<file path="config.mk">
export PLATFORM = ihp-sg13g2
export DESIGN_NAME = mux_arbiter_rr
export DESIGN_NICKNAME = d
export VERILOG_FILES = /design/src/rtl/mux_arb_pkg.sv /design/src/rtl/rr_picker.sv /design/src/rtl/mux_arbiter_rr.sv
export SDC_FILE = /design/constraint.sdc
export NUM_CORES = 1
export LEC_CHECK = 0
export BUFFER_PORTS_ARGS = -buffer_cell sg13g2_buf_2
export CELL_PAD_IN_SITES_DETAIL_PLACEMENT = 1
export CELL_PAD_IN_SITES_GLOBAL_PLACEMENT = 1
export CORE_MARGIN = 20
export CORE_UTILIZATION = 36
export CTS_BUF_LIST = sg13g2_buf_8
export DETAILED_ROUTE_END_ITERATION = 8
export PLACE_DENSITY = 0.81
export RECOVER_POWER = 50
export SLEW_MARGIN = 5
export SYNTH_ARGS = -nofsm -noshare
export SYNTH_HDL_FRONTEND = slang
export SYNTH_SLANG_ARGS = --single-unit
</file>
<file path="constraint.sdc">
create_clock -name clk_4f -period 1.5 [get_ports clk_4f]
set_input_delay 0 -clock clk_4f [delete_from_list [all_inputs] [get_ports clk_4f]]
set_output_delay 0 -clock clk_4f [all_outputs]
set_load 0.01 [all_outputs]
</file>
<file path="src/rtl/mux_arb_pkg.sv">
// Shared types and constants for the four-lane round-robin / fixed-priority
// output arbiter.
package mux_arb_pkg;

   localparam int N_LANES = 4;
   localparam int DATA_W  = 8;

   typedef logic [1:0] lane_idx_t;

   // IDLE: output register empty; SEND: word presented, downstream was
   // ready; HOLD: word presented and stalled by downstream.
   typedef enum logic [1:0] {
      ST_IDLE = 2'd0,
      ST_SEND = 2'd1,
      ST_HOLD = 2'd2
   } arb_state_e;

endpackage

</file>
<file path="src/rtl/rr_picker.sv">
// Combinational lane selector. In round-robin mode the search starts at the
// lane after ptr and wraps; in fixed mode the lowest-numbered valid lane wins.
module rr_picker
   import mux_arb_pkg::*;
(
   input  logic [N_LANES-1:0] valid,
   input  lane_idx_t          ptr,
   input  logic               modo,
   output lane_idx_t          idx,
   output logic               any_valid
);

   lane_idx_t cand_s;

   // Priority search; later loop iterations overwrite earlier ones, so the
   // loop runs from lowest to highest priority.
   always_comb begin
      idx    = 2'd0;
      cand_s = 2'd0;
      if (modo) begin
         for (int i = N_LANES - 1; i >= 0; i--) begin
            if (valid[i]) begin
               idx = lane_idx_t'(i);
            end else begin
               idx = idx;
            end
         end
      end else begin
         // k = N_LANES wraps back to ptr itself (lowest priority),
         // k = 1 is the lane right after ptr (highest priority).
         for (int k = N_LANES; k >= 1; k--) begin
            cand_s = ptr + lane_idx_t'(k);
            if (valid[cand_s]) begin
               idx = cand_s;
            end else begin
               idx = idx;
            end
         end
      end
   end

   assign any_valid = |valid;

endmodule

</file>
<file path="src/rtl/mux_arbiter_rr.sv">
// Four-lane to one output arbiter with a single registered output stage.
// modo=0: round-robin with up to BURST consecutive words per lane.
// modo=1: fixed priority, lane 0 highest.
module mux_arbiter_rr
   import mux_arb_pkg::*;
#(
   parameter int BURST = 1
)
(
   input  logic              clk_4f,
   input  logic              reset,
   input  logic              validEntrada0,
   input  logic              validEntrada1,
   input  logic              validEntrada2,
   input  logic              validEntrada3,
   input  logic [DATA_W-1:0] Entrada0,
   input  logic [DATA_W-1:0] Entrada1,
   input  logic [DATA_W-1:0] Entrada2,
   input  logic [DATA_W-1:0] Entrada3,
   output logic              readyEntrada0,
   output logic              readyEntrada1,
   output logic              readyEntrada2,
   output logic              readyEntrada3,
   input  logic              modo,
   input  logic              readySalida,
   output logic [DATA_W-1:0] Salida,
   output logic              validSalida,
   output logic [1:0]        grant_id
);

   localparam logic [3:0] BURST_C = 4'(BURST);

   arb_state_e          state_r;
   arb_state_e          state_nxt_s;
   logic [DATA_W-1:0]   salida_r;
   lane_idx_t           grant_r;
   lane_idx_t           ptr_r;
   logic [3:0]          burst_cnt_r;

   logic [N_LANES-1:0]  valid_s;
   logic [N_LANES-1:0]  ready_s;
   lane_idx_t           pick_idx_s;
   logic                pick_any_s;
   logic                keep_s;
   lane_idx_t           sel_idx_s;
   logic                load_en_s;
   logic                xfer_s;
   logic [DATA_W-1:0]   sel_data_s;

   assign valid_s = {validEntrada3, validEntrada2, validEntrada1, validEntrada0};

   rr_picker u_rr_picker (
      .valid     (valid_s),
      .ptr       (ptr_r),
      .modo      (modo),
      .idx       (pick_idx_s),
      .any_valid (pick_any_s)
   );

   // Stay on the current lane while its burst allowance lasts; burst_cnt
   // of zero means no lane owns the output yet (after reset).
   always_comb begin
      if (!modo && (burst_cnt_r != 4'd0) && (burst_cnt_r < BURST_C) && valid_s[ptr_r]) begin
         keep_s = 1'b1;
      end else begin
         keep_s = 1'b0;
      end
   end

   assign sel_idx_s = keep_s ? ptr_r : pick_idx_s;
   assign load_en_s = (state_r == ST_IDLE) || readySalida;
   assign xfer_s    = load_en_s && pick_any_s && !reset;

   // Data of the selected lane.
   always_comb begin
      case (sel_idx_s)
         2'd0:    sel_data_s = Entrada0;
         2'd1:    sel_data_s = Entrada1;
         2'd2:    sel_data_s = Entrada2;
         2'd3:    sel_data_s = Entrada3;
         default: sel_data_s = {DATA_W{1'b0}};
      endcase
   end

   // FSM state register.
   always_ff @(posedge clk_4f or posedge reset) begin
      if (reset) begin
         state_r <= ST_IDLE;
      end else begin
         state_r <= state_nxt_s;
      end
   end

   // FSM next state: a stalled word holds, otherwise the stage refills or empties.
   always_comb begin
      state_nxt_s = state_r;
      case (state_r)
         ST_IDLE: begin
            if (xfer_s) begin
               state_nxt_s = ST_SEND;
            end else begin
               state_nxt_s = ST_IDLE;
            end
         end
         ST_SEND, ST_HOLD: begin
            if (!readySalida) begin
               state_nxt_s = ST_HOLD;
            end else if (xfer_s) begin
               state_nxt_s = ST_SEND;
            end else begin
               state_nxt_s = ST_IDLE;
            end
         end
         default: state_nxt_s = ST_IDLE;
      endcase
   end

   // FSM outputs: one-hot ready towards the selected lane only on a transfer.
   always_comb begin
      ready_s = 4'b0000;
      if (xfer_s) begin
         ready_s[sel_idx_s] = 1'b1;
      end else begin
         ready_s = 4'b0000;
      end
   end

   // Output register, round-robin pointer and burst counter.
   always_ff @(posedge clk_4f or posedge reset) begin
      if (reset) begin
         salida_r    <= 8'h00;
         grant_r     <= 2'd0;
         ptr_r       <= 2'd3;
         burst_cnt_r <= 4'd0;
      end else if (xfer_s) begin
         salida_r <= sel_data_s;
         grant_r  <= sel_idx_s;
         ptr_r    <= sel_idx_s;
         if (sel_idx_s == ptr_r) begin
            // Saturate so a long fixed-priority run cannot wrap to zero.
            if (burst_cnt_r != 4'hF) begin
               burst_cnt_r <= burst_cnt_r + 4'd1;
            end else begin
               burst_cnt_r <= burst_cnt_r;
            end
         end else begin
            burst_cnt_r <= 4'd1;
         end
      end else begin
         salida_r    <= salida_r;
         grant_r     <= grant_r;
         ptr_r       <= ptr_r;
         burst_cnt_r <= burst_cnt_r;
      end
   end

   assign Salida        = salida_r;
   assign grant_id      = grant_r;
   assign validSalida   = (state_r != ST_IDLE);
   assign readyEntrada0 = ready_s[0];
   assign readyEntrada1 = ready_s[1];
   assign readyEntrada2 = ready_s[2];
   assign readyEntrada3 = ready_s[3];

endmodule

</file>
After elaboration in Yosys (flattened, before gate mapping)
Cells that the tools add are included.
{"block": "totals", "ff_bits": 18, "in_bits": 40, "output_inout_bits": 15}
{"block": "classes", "n_addsub": 4, "magnitude_cmp": 7, "n_eq_ne": 8, "n_mux": 28, "n_reduce_logical": 16}
{"op": "$pmux W8 S4", "n": 1}
{"op": "$mux W2", "n": 11}
{"op": "$lt A2 B3 Y1 const B", "n": 5}
{"op": "$mux W4", "n": 3}
{"op": "$bmux W1 S2", "n": 4}
{"op": "$mux W1", "n": 7}
{"op": "$eq A2 B2 Y1 const B", "n": 3}
{"op": "$logic_and A1 B1 Y1", "n": 6}
{"op": "$add A2 B2 Y2 const B", "n": 2}
{"op": "$add A4 B1 Y4 const B", "n": 1}
{"op": "$eq A2 B1 Y1 const B", "n": 2}
{"op": "$logic_not A2 Y1", "n": 2}
{"op": "$lt A4 B1 Y1 const B", "n": 1}
{"op": "$ne A4 B4 Y1 const B", "n": 1}
{"op": "$pmux W2 S2", "n": 1}
{"op": "$reduce_bool A4 Y1", "n": 1}
{"op": "$reduce_or A4 Y1", "n": 1}
{"op": "$add A2 B1 Y2 const B", "n": 1}
{"op": "$demux W1 S2", "n": 1}
{"op": "$eq A2 B2 Y1", "n": 1}
{"op": "$ge A2 B1 Y1 const B", "n": 1}
{"op": "$logic_not A1 Y1", "n": 2}
{"op": "$ne A2 B1 Y1 const B", "n": 1}
{"op": "$reduce_and A2 Y1", "n": 1}
{"op": "3 further kinds", "n": 3}

Longest topological paths before layout
Gate-level depths: netlist of the first run.
{"block": "logic_depth", "word_depth": 13, "depth_mapped": 7}

Hierarchy
From an unflattened synthesis of the first run, not the netlist that was laid out.
{"block": "hier_totals", "cells_unflattened": 72, "area_unflattened_um2": 1616.6}
{"mod": "mux_arbiter_rr", "instances": 1, "cells_per_inst": 54, "area_each_um2": 1455.1, "seq_area_each_um2": 685.8}
{"mod": "rr_picker", "instances": 1, "cells_per_inst": 18, "area_each_um2": 161.5, "seq_area_each_um2": 0.0}

Least setup slack after synthesis of the first run
No wires, ideal clock.
{"block": "synth_timing", "kind": "flip-flop to flip-flop", "from": "reg ptr_r[1]", "to": "reg salida_r[0] (netlist: Salida[0])", "setup_time_ps": 122, "arrival_time_ps": 991, "required_time_ps": 1378, "slack_ps": 387, "stages_incl_launch_ff": 8, "period_less_slack_ps": 1113, "cell_sequence": "dfrbpq_1 mux2_2 a22oi_1 nor2_2 nor2_1 buf_4 mux2_1 mux2_1"}
{"block": "synth_via", "elab_chain_cells": 10, "word_cells_on_any_way": 24, "cone_classes": "3 x add/sub; 3 x eq/ne; 16 x mux; 2 x reduce/logical"}
{"item": "start: declaration", "line_no": "mux_arbiter_rr.sv:37", "text": "lane_idx_t ptr_r;"}
{"item": "start signal: assignment", "line_no": "mux_arbiter_rr.sv:138", "text": "ptr_r <= sel_idx_s;"}
{"item": "start signal: assignment", "line_no": "mux_arbiter_rr.sv:152", "text": "ptr_r <= ptr_r;"}
{"item": "$add A2 B2 Y2 / $bmux W1 S2 (equally long branches)", "line_no": "rr_picker.sv:32, rr_picker.sv:33, mux_arbiter_rr.sv:63"}
{"item": "$bmux W1 S2 / $mux W1 (equally long branches)", "line_no": "rr_picker.sv:33, mux_arbiter_rr.sv:63"}
{"item": "$mux W1 (implied by the code) / $mux W2 (equally long branches)", "line_no": "rr_picker.sv:33", "text": "if (valid[cand_s]) begin"}
{"item": "$mux W2 (3 in series)", "line_no": "rr_picker.sv:33"}
{"item": "$mux W2", "line_no": "rr_picker.sv:20", "text": "if (modo) begin"}
{"item": "$mux W2 (*)", "line_no": "mux_arbiter_rr.sv:70", "text": "assign sel_idx_s = keep_s ? ptr_r : pick_idx_s;"}
{"item": "$eq A2 B2 Y1 (tied with other cells)", "line_no": "mux_arbiter_rr.sv:76", "text": "case (sel_idx_s)"}
{"item": "$pmux W8 S4 (*)", "line_no": "mux_arbiter_rr.sv:76"}
{"item": "end signal: assignment", "line_no": "mux_arbiter_rr.sv:136", "text": "salida_r <= sel_data_s;"}
{"item": "end signal: assignment", "line_no": "mux_arbiter_rr.sv:150", "text": "salida_r <= salida_r;"}
{"item": "end: declaration", "line_no": "mux_arbiter_rr.sv:35", "text": "logic [DATA_W-1:0] salida_r;"}
Mark *: on every way between the ends. The rest lies on a longest branch, timed or not. The select of a mux whose other input is x is not followed.
A chain may end at the register's enable or synchronous reset.

Final worst setup path of the first run
{"block": "layout_timing", "from": "reg ptr_r[1]", "to": "reg salida_r[2] (netlist: Salida[2])"}
The elaborated chain is that of the path after synthesis.

==> summary.txt, run 1 <==
Outcome
  – Status: finished, final reports clean

Floorplanning
  – Tap cell count: 0
  – Die width: 110 um
  – Starting Density: 39.2%
  – Die area: approximately 0.012 mm2
  – Core Region: 0.00444 mm2
  – Row cnt: 17
  – Die Height: about 110 um
  – IO Pins: between 50 and 60

Clocking
  – H-tree depth: 1
  – Clk sinks: 14
  – Post-CTS sizing: 0
  – CTS tree: built
  – Reg clk slew, reported paths: 0.03 ns
  – Clk root buf: buf_8
  – Num CTS Buffers: 3
  – Clk Latency, worst-skew pair: around 0.13 ns
  – Deepest clock path buffer count: 2

Cells and area
  – Share of cells above drive strength 1: 39.2%
  – N_diodes: 0
  – Design area: 0.00229 mm2
  – Layout Nets: 195
  – Register Area: 686 um2
  – Fillers: 320
  – Multi-input gate area: 963 um2
  – Area Growth Syn to Fin: 31.4%

Synth
  – Flops & latches, synth: 14
  – Primary FF master, synth: dfrbpq_1
  – Post-synth top area share: 39.4%
  – Top-count cell post-synth: mux2_1
  – Yosys warnings: 1
  – Syn Area/Cell: 18.9 um2
  – Register area share after synthesis: roughly 39%
  – Synth Cell Area: 0.00174 mm2
  – Post-Synthesis Cells: 92
  – Syn_nets: about 130
  – Synth top area cells: dfrbpq_1, mux2_1, mux2_2
  – Synth unique cells: 25
  – Synth top cells by count: mux2_1, dfrbpq_1, mux2_2, nor2_1
  – Post-synth top area cell: dfrbpq_1

Worst setup path
  – Setup crit end kind: flop
  – Slowest cell on the critical path: dfrbpq_1
  – Crit path largest cell delay: between 0.2 and 0.25 ns
  – Critical Path RT: 1.51 ns
  – Max FO, Critical Path: 7
  – CP arrival: ~1.3 ns
  – Critical path class: flop to flop
  – Crit path launch type: flop
  – CP cell instances: mux2_2 -> a22oi_1 -> nor2_2 -> nor2_1 -> buf_1 -> mux2_1 -> mux2_1
  – CP dominant cell by count: mux2_1

Min path
  – Min-delay worst type: input pin to flop

Timing
  – Max-fanout violation count: 0
  – RSZ-0062 raised after global routing: no
  – Highest Clock Rate: about 760 MHz
  – Hold WS: 0.205 ns
  – Final hold viol count: 0
  – Slew @ Worst Pin: 0.199 ns
  – Fin Clk Skew: 0.00196 ns
  – Fin crit share: about 88%
  – Max-slew violation count: 0
  – Max transition margin: 92.0%
  – Setup TNS: 0 ns
  – Final worst setup slack: 0.187 ns
  – Post-layout min period: between 1 and 1.5 ns
  – Final setup fails: 0

Global routing
  – Metal4 Resource Use GR: 0%
  – Pin count of the biggest net entering global routing: 9
  – Metal3 Use GR: 6.67%
  – First-pass GRT wire length: between 6000 and 7000 um
  – Overflow after GRT: 0
  – Vias in the first global route: 878
  – Grt Metal2 use: 15.6%
  – Busiest grt layer: Metal2
  – Gr usage total: approximately 5.3%
  – Initial antenna violation count: 0

Route
  – Routed WL per cell: 29.2 um
  – DRT Pass-1 Iters: 4
  – Via/cell ratio: approximately 5.4
  – Detailed Route WL: 4470 um
  – Antenna-violating nets left: 0
  – Violation count after the first detailed-route iteration: 40
  – Vias: around 830
  – Drt drc: 0

Place
  – IO Port Bufs: 54
  – Placed instance area: 0.00222 mm2
  – Setup WS pre-CTS: 0.203 ns
  – Detail Placement HPWL: 3960 um
  – RD Place Congestion: 0.558

Power and ir drop
  – LEAKAGE: 0.133 uW
  – Peak supply drop: 6580 uV
  – Power density over the cells: 569 mW/mm2

Run
  – Max Cap Viol: 0
-- layout by cell type (no fill, tap or decap) --
| master | n |
|---|---|
| buf_2 | 43 |
| mux2_2 | 9 |
| buf_1 | 19 |
| a21o_1 | 1 |
| nor3_2 | 2 |
| or2_1 | 1 |
| nand2b_1 | 1 |
| nand2_1 | 2 |
| a21oi_1 | 4 |
| or3_1 | 1 |
| o21ai_1 | 3 |
| nor2_2 | 1 |
| nor2b_2 | 1 |
| xnor2_1 | 1 |
| nor2b_1 | 2 |
| and2_1 | 2 |
| inv_1 | 4 |
| nor3_1 | 4 |
| mux2_1 | 24 |
| nor2_1 | 7 |
| or2_2 | 1 |
| dfrbpq_1 | 14 |
| dlygate4sd3_1 | 1 |
| a22oi_1 | 2 |
| buf_8 | 3 |
-- kinds of logic after synthesis --
kind of cell,Yosys count,share of synthesized area [%]
and+or+nand+nor,25,13.6
muxes,33,35.4
xor gates and xnor gates,1,0.834
DFF,14,39.4
AOI/OAI and AO/OA,10,5.63
buffers and inverters,9,5.21
-- layer usage --
layer | vias to the layer above | wire length (um)
Metal5 | - | 0
Metal4 | 0 | 43
Metal3 | 9 | 1580
Metal2 | 360 | 2850
Metal1 | 458 | -
-- worst max-delay path, delay by kind of cell (launching register included) --
kind	cells	cell delay [ns]
flip-flops	1	0.22
AO/OA/AOI/OAI	1	0.10
multiplexers	3	0.52
buffers and inverters	1	0.20
AND/OR/NAND/NOR	2	0.16
-- sequential cells by signal, indices dropped and copies added, names as in the netlist --
signal,cells
state_r,2
Salida,8
ptr_r,2
grant_id,2
-- area by class of cell --
| cell class | count | area share [%] |
|---|---|---|
| multi-input cells | 69 | 42.1 |
| flip-flops and latches | 14 | 30.0 |
| clock buffers | 3 | 3.10 |
| repair buffers | 63 | 23.8 |
| inverters | 4 | 0.952 |
-- power by group --
part / switching [uW] / internal, uW
clock network: 79.1 / 147
logic: 167 / 224
registers: 42.0 / 640
total: 288 / 1010
-- worst paths after layout --
check / endpoint / from / cells after the start / slack, ns
max in group asynchronous: Salida[6] / reset / 3 / 0.97
min reg2reg: grant_id[1] / grant_id[1] / 2 / 0.29
max reg2reg: Salida[2] / ptr_r[1] / 7 / 0.19
max: Salida[2] / ptr_r[1] / 7 / 0.19
min: grant_id[0] / modo / 4 / 0.21
min in group asynchronous: state_r[0] / reset / 2 / 0.27
-- stage by stage --
stage / total power, uW / cells / utilization [%]
final: 1300 / 153 / 51.5
after global routing: 1360 / 153 / 51.5
after CTS: 1330 / 153 / 52.0
after detailed placement: 1100 / 149 / 50.0
after global placement: 1080 / 149 / 50.0
after floorplan: 943 / 92 / -
-- what timing repair did --
action                                  CTS  global route
endpoints found under the hold margin     1             0
hold buffers                              1             0
setup buffers                             0             0
endpoints found under the setup margin    0             0
Power figures use the tool's default switching activity.
==> run 2, diff against run 1 <==
--- a/config.mk
+++ b/config.mk
@@ -14,6 +14,7 @@
 export DETAILED_ROUTE_END_ITERATION = 8
 export PLACE_DENSITY = 0.81
 export RECOVER_POWER = 50
+export SETUP_SLACK_MARGIN = 0.3
 export SLEW_MARGIN = 5
 export SYNTH_ARGS = -nofsm -noshare
 export SYNTH_HDL_FRONTEND = slang
==> summary.txt, run 2 (synthesized netlist as in run 1, its figures left out) <==
Min path
  – Hold endpoint: state_r[0]
  – Min-delay worst type: input pin to flop
  – Hold Path Origin: reset
  – WHS Path Cells: 3

Global routing
  – Gr usage total: under 10%
  – Overflow after GRT: 0
  – Initial antenna violation count: 0
  – First-pass GRT wire length: 6790 um
  – Vias in the first global route: 879
  – Metal3 Use GR: around 6.7%
  – Pin count of the biggest net entering global routing: 9
  – Busiest grt layer: Metal2
  – Metal4 Resource Use GR: 0%
  – Grt Metal2 use: 15.8%

Worst setup path
  – R2r endpoint: Salida[7]
  – Setup slack, reg-to-reg: 0.30 ns
  – Setup crit end kind: flop
  – Origin of the critical flop-to-flop path: ptr_r[0]
  – CP arrival: roughly 1.2 ns
  – Critical path class: flop to flop
  – Critical Path RT: about 1.5 ns
  – Crit path launch type: flop
  – R2r worst-path depth: 8
  – Max FO, Critical Path: 4

Route
  – Antenna-violating nets left: 0
  – Metal3 routed WL: around 1600 um
  – Detailed Route WL: 4680 um
  – Violation count after the first detailed-route iteration: 56
  – DRT Pass-1 Iters: 4
  – Metal4 WL: 73 um
  – Wl on Metal2: 3000 um
  – Via/cell ratio: 5.33
  – Routed WL per cell: ~30 um
  – Drt drc: 0
  – Vias: 832

Cells and area
  – Fillers: 309
  – N_diodes: 0
  – Most frequent cells in the layout: buf_2, mux2_1, buf_1, dfrbpq_1, mux2_2
  – Share of cells above drive strength 1: approximately 46%
  – Max reg flops: 8
  – Most common cell after layout, fill and taps aside: buf_2
  – Register Area: approximately 690 um2
  – Layout Nets: between 150 and 200
  – Area Growth Syn to Fin: 36.5%
  – Multi-input gate area: 985 um2
  – Design area: 0.00238 mm2

Place
  – Detail Placement HPWL: about 4000 um
  – RD Place Congestion: 0.558
  – IO Port Bufs: between 50 and 60
  – Placed instance area: 0.00222 mm2

Timing
  – Max transition margin: 91.7%
  – Fin Clk Skew: 0.00277 ns
  – Highest Clock Rate: 835 MHz
  – Max-fanout violation count: 0
  – Slew @ Worst Pin: 0.208 ns
  – Final setup fails: 0
  – Post-layout min period: 1.20 ns
  – Setup TNS: 0 ns
  – Max-slew violation count: 0
  – Fin crit share: between 70% and 80%
  – Final hold viol count: 0
  – RSZ-0062 raised after global routing: yes

Outcome
  – Status: finished, final reports clean

Floorplanning
  – Tap cell count: 0
  – Row cnt: 17
  – Die area: approximately 0.012 mm2
  – IO Pins: 55
  – Die Height: 110 um
  – Starting Density: approximately 39%
  – Core Region: 0.00444 mm2
  – Die width: 110 um

Clocking
  – H-tree depth: 1
  – Clk root buf: buf_8
  – Deepest clock path buffer count: 2
  – CTS tree: built
  – Clk sinks: 14
  – Reg clk slew, reported paths: 0.03 ns
  – Clk Latency, worst-skew pair: 0.13 ns
  – Num CTS Buffers: 3

Run
  – Max Cap Viol: 0

Power and ir drop
  – Power density over the cells: 565 mW/mm2
  – Clock power frac: 17.0%
  – Register share of total power: between 50% and 60%
  – Sw power: 302 uW
  – Internal cell power: 1040 uW
  – Peak supply drop: around 6800 uV
  – Sw frac: 22.5%
  – LEAKAGE: between 0.1 and 0.15 uW
  – Gate power share: 31.9%
==> run 2: changes by cell type in the layout (fill, tap and decap cells not counted), moves of 2 or more <==
cell      previous run  this run
dfrbpq_2             0         2
nor2_2               1         3
buf_8                3         5
dfrbpq_1            14        12
nor2_1               7         5
==> run 2: worst max-delay path by stage <==
stage,start,to,slack [ns],cells after the start
after floorplan,ptr_r[1],Salida[0],0.39,7
after global placement,ptr_r[0],Salida[4],0.25,7
after detailed placement,ptr_r[1],Salida[2],0.20,7
after CTS,ptr_r[1],Salida[2],0.31,7
after global routing,ptr_r[0],Salida[7],0.24,8
final,ptr_r[0],Salida[7],0.30,8
==> run 2: final cells by class <==
cell class | count | area share [%]
Multi-Input combinational cell | 69 | 41.5
Sequential cell | 14 | 29.0
Timing Repair Buffer | 66 | 25.6
Inverter | 4 | 0.917
Clock buffer | 3 | 2.98
==> run 2: timing repair <==
item / in CTS / in global routing
hold endpoints to repair: 1 / 0
endpoints found under the setup margin: 9 / 11
setup buffers: 1 / 2
gates resized for setup: 12 / 4
pin swaps: 1 / 2
hold buffers: 1 / 0
==> run 2: worst max-delay path, stage by stage, from the launching register on <==
cell and delay (ns):
dfrbpq_2 0.20, buf_1 0.10, nand2_1 0.05, nor2_1 0.04, nor3_2 0.13, buf_2 0.15, mux2_2 0.19, mux2_1 0.11
mux2_1 0.11
==> run 2: power groups by stage <==
stage	Combinational (uW)	Sequential (uW)	Clock, uW
2_1_floorplan	249	694	0
3_3_place_gp	400	682	0
3_5_place_dp	416	687	0
4_1_cts	440	687	230
5_1_grt	468	695	242
6_report	429	685	228
==> run 2: per-stage QoR <==
step           setup WS, ns  hold WS, ns  total power (uW)  cells  utilization (%)
2_1_floorplan         0.387       0.0559               943     92                -
3_3_place_gp          0.251        0.124              1080    149             50.0
3_5_place_dp          0.203        0.128              1100    149             50.0
4_1_cts               0.307        0.200              1360    154             53.2
5_1_grt               0.242        0.212              1400    156             53.5
6_report              0.303        0.200              1340    156             53.5
==> run 2: per-layer routing <==
layer | share of wire (%) | up-vias
Metal1 | - | 464
Metal2 | 64 | 360
Metal3 | 34 | 8
Metal4 | 1.6 | 0
Metal5 | 0 | -
==> run 3, diff against run 2 <==
--- a/config.mk
+++ b/config.mk
@@ -8,11 +8,12 @@
 export BUFFER_PORTS_ARGS = -buffer_cell sg13g2_buf_2
 export CELL_PAD_IN_SITES_DETAIL_PLACEMENT = 1
 export CELL_PAD_IN_SITES_GLOBAL_PLACEMENT = 1
+export CORE_ASPECT_RATIO = 0.75
 export CORE_MARGIN = 20
-export CORE_UTILIZATION = 36
+export CORE_UTILIZATION = 33
 export CTS_BUF_LIST = sg13g2_buf_8
 export DETAILED_ROUTE_END_ITERATION = 8
-export PLACE_DENSITY = 0.81
+export PLACE_DENSITY = 0.79
 export RECOVER_POWER = 50
 export SETUP_SLACK_MARGIN = 0.3
 export SLEW_MARGIN = 5
==> constraint.sdc (replaced) <==
create_clock -name clk_4f -period 1 [get_ports clk_4f]
set_input_delay 0 -clock clk_4f [delete_from_list [all_inputs] [get_ports clk_4f]]
set_output_delay 0 -clock clk_4f [all_outputs]
set_load 0.01 [all_outputs]
==> summary.txt, run 3 (synthesized netlist as in run 1, its figures left out) <==
Cells and area
  – Most common cell after layout, fill and taps aside: buf_2
  – N_diodes: 0
  – Design area: 0.00270 mm2
  – Multi-input gate area: 0.00104 mm2
  – Final Util: between 50 and 60%
  – Layout Nets: 216
  – Register Area: 693 um2
  – Max reg flops: 8
  – Most frequent cells in the layout: buf_2, mux2_1, buf_1, buf_8, dfrbpq_1
  – Area Growth Syn to Fin: 55.0%
  – Share of cells above drive strength 1: between 50 and 60%
  – Fillers: 330

Route
  – Via/cell ratio: 5.35
  – Detailed Route WL: 5010 um
  – Routed WL per cell: roughly 29 um
  – DRT Pass-1 Iters: 4
  – Wl on Metal2: 3120 um
  – Violation count after the first detailed-route iteration: 43
  – Vias: between 900 and 1000
  – Metal4 WL: 74 um
  – Drt drc: 0
  – Antenna-violating nets left: 0
  – Metal3 routed WL: approximately 1800 um

Clocking
  – Reg clk slew, reported paths: 0.03 ns
  – Hold buffers post-CTS: 0
  – Clk root buf: buf_8
  – Deepest clock path buffer count: 2
  – Clk sinks: 14
  – H-tree depth: 1
  – CTS tree: built
  – Num CTS Buffers: 3
  – Clk Latency, worst-skew pair: 0.13 ns

Timing
  – Hold WS: between 0.006 and 0.007 ns
  – Final worst setup slack: -0.145 ns
  – Fin crit share: 115%
  – RSZ-0062 raised after global routing: yes
  – Highest Clock Rate: 873 MHz
  – Fin Clk Skew: just under 0.003 ns
  – Slew @ Worst Pin: 0.201 ns
  – Post-layout min period: 1.15 ns
  – Max-slew violation count: 0
  – Max-fanout violation count: 0
  – Final setup fails: 14
  – Max transition margin: 92.0%
  – Final hold viol count: 0

Place
  – Detail Placement HPWL: between 4000 and 5000 um
  – Placed instance area: around 0.0024 mm2
  – Setup WS pre-CTS: -0.167 ns
  – IO Port Bufs: 54
  – RD Place Congestion: 0.543

Worst setup path
  – Origin of the critical flop-to-flop path: ptr_r[1]
  – Critical path class: flop to flop
  – Critical Path RT: 1.02 ns
  – CP arrival: 1.16 ns
  – Setup slack, reg-to-reg: -0.15 ns
  – Max FO, Critical Path: 3
  – Setup crit end kind: flop
  – R2r worst-path depth: 7
  – R2r endpoint: Salida[7]
  – Crit path launch type: flop

Outcome
  – Failing checks: setup timing
  – Status: finished, violations left

Run
  – Max Cap Viol: 0

Floorplanning
  – Die width: 124 um
  – Core Region: 0.00474 mm2
  – Die Height: 103 um
  – IO Pins: between 50 and 60
  – Row cnt: 15
  – Starting Density: 36.7%
  – Tap cell count: 0
  – Die area: 0.0127 mm2

Global routing
  – First-pass GRT wire length: 7470 um
  – Gr usage total: 5.40%
  – Initial antenna violation count: 0
  – Vias in the first global route: roughly 1000
  – Overflow after GRT: 0
  – Pin count of the biggest net entering global routing: 9

Power and ir drop
  – Power density over the cells: slightly above 800 mW/mm2
  – Power, Total: roughly 2200 uW
  – LEAKAGE: 0.131 uW
  – Peak supply drop: 6890 uV

Min path
  – Hold endpoint: state_r[1]
  – Hold Path Origin: readySalida
  – WHS Path Cells: 2
  – Min-delay worst type: input pin to flop
-- run 3: stage by stage --
step / std cells / setup TNS (ns)
2_1_floorplan: 92 / -0.655
3_3_place_gp: 162 / -1.12
3_5_place_dp: 162 / -1.20
4_1_cts: 172 / -1.87
5_1_grt: 175 / -2.63
6_report: 175 / -1.62
-- run 3: worst max-delay path by stage --
stage | start | end | slack, ns | cells past startpoint
6_report | ptr_r[1] | Salida[7] | -0.15 | 7
5_1_grt | ptr_r[1] | Salida[1] | -0.21 | 7
4_1_cts | ptr_r[1] | Salida[7] | -0.18 | 8
3_5_place_dp | ptr_r[1] | Salida[3] | -0.17 | 8
3_3_place_gp | ptr_r[1] | Salida[2] | -0.15 | 7
2_1_floorplan | ptr_r[1] | Salida[0] | -0.08 | 7
-- run 3: timing repair --
item / CTS / global route
hold endpoints to repair: 0 / 0
setup endpoints to repair: 17 / 17
resized for setup: 19 / 8
setup buffers: 6 / 3
pin swaps: 5 / 10
-- run 3: worst max-delay path: stages (launching register included) --
cell,delay [ns]
dfrbpq_2,0.21
a21oi_2,0.04
nor2b_2,0.10
nor3_2,0.14
buf_2,0.14
mux2_2,0.18
mux2_1,0.11
mux2_1,0.11
-- run 3: final cells by class --
| cell class | instances | share of cell area [%] |
|---|---|---|
| clock buffer | 3 | 2.62 |
| sequential | 14 | 25.7 |
| inverter | 4 | 1.01 |
| multi-input combinational | 69 | 38.4 |
| timing repair buffer | 84 | 32.0 |
| clock inverter | 1 | 0.202 |
-- run 3: metal layers --
metal | share of wire [%] | vias up | GRT usage [%]
Metal4 | 1.5 | 0 | 0.221
Metal5 | 0 | - | 0
Metal3 | 36 | 12 | 7.28
Metal1 | - | 504 | -
Metal2 | 62 | 420 | 15.2
-- run 3: power by group --
part | total [uW] | switching [uW] | internal, uW
Clock | 354 | 130 | 224
Combinational | 798 | 306 | 492
Sequential | 1030 | 59.8 | 968
Total | 2180 | 496 | 1680
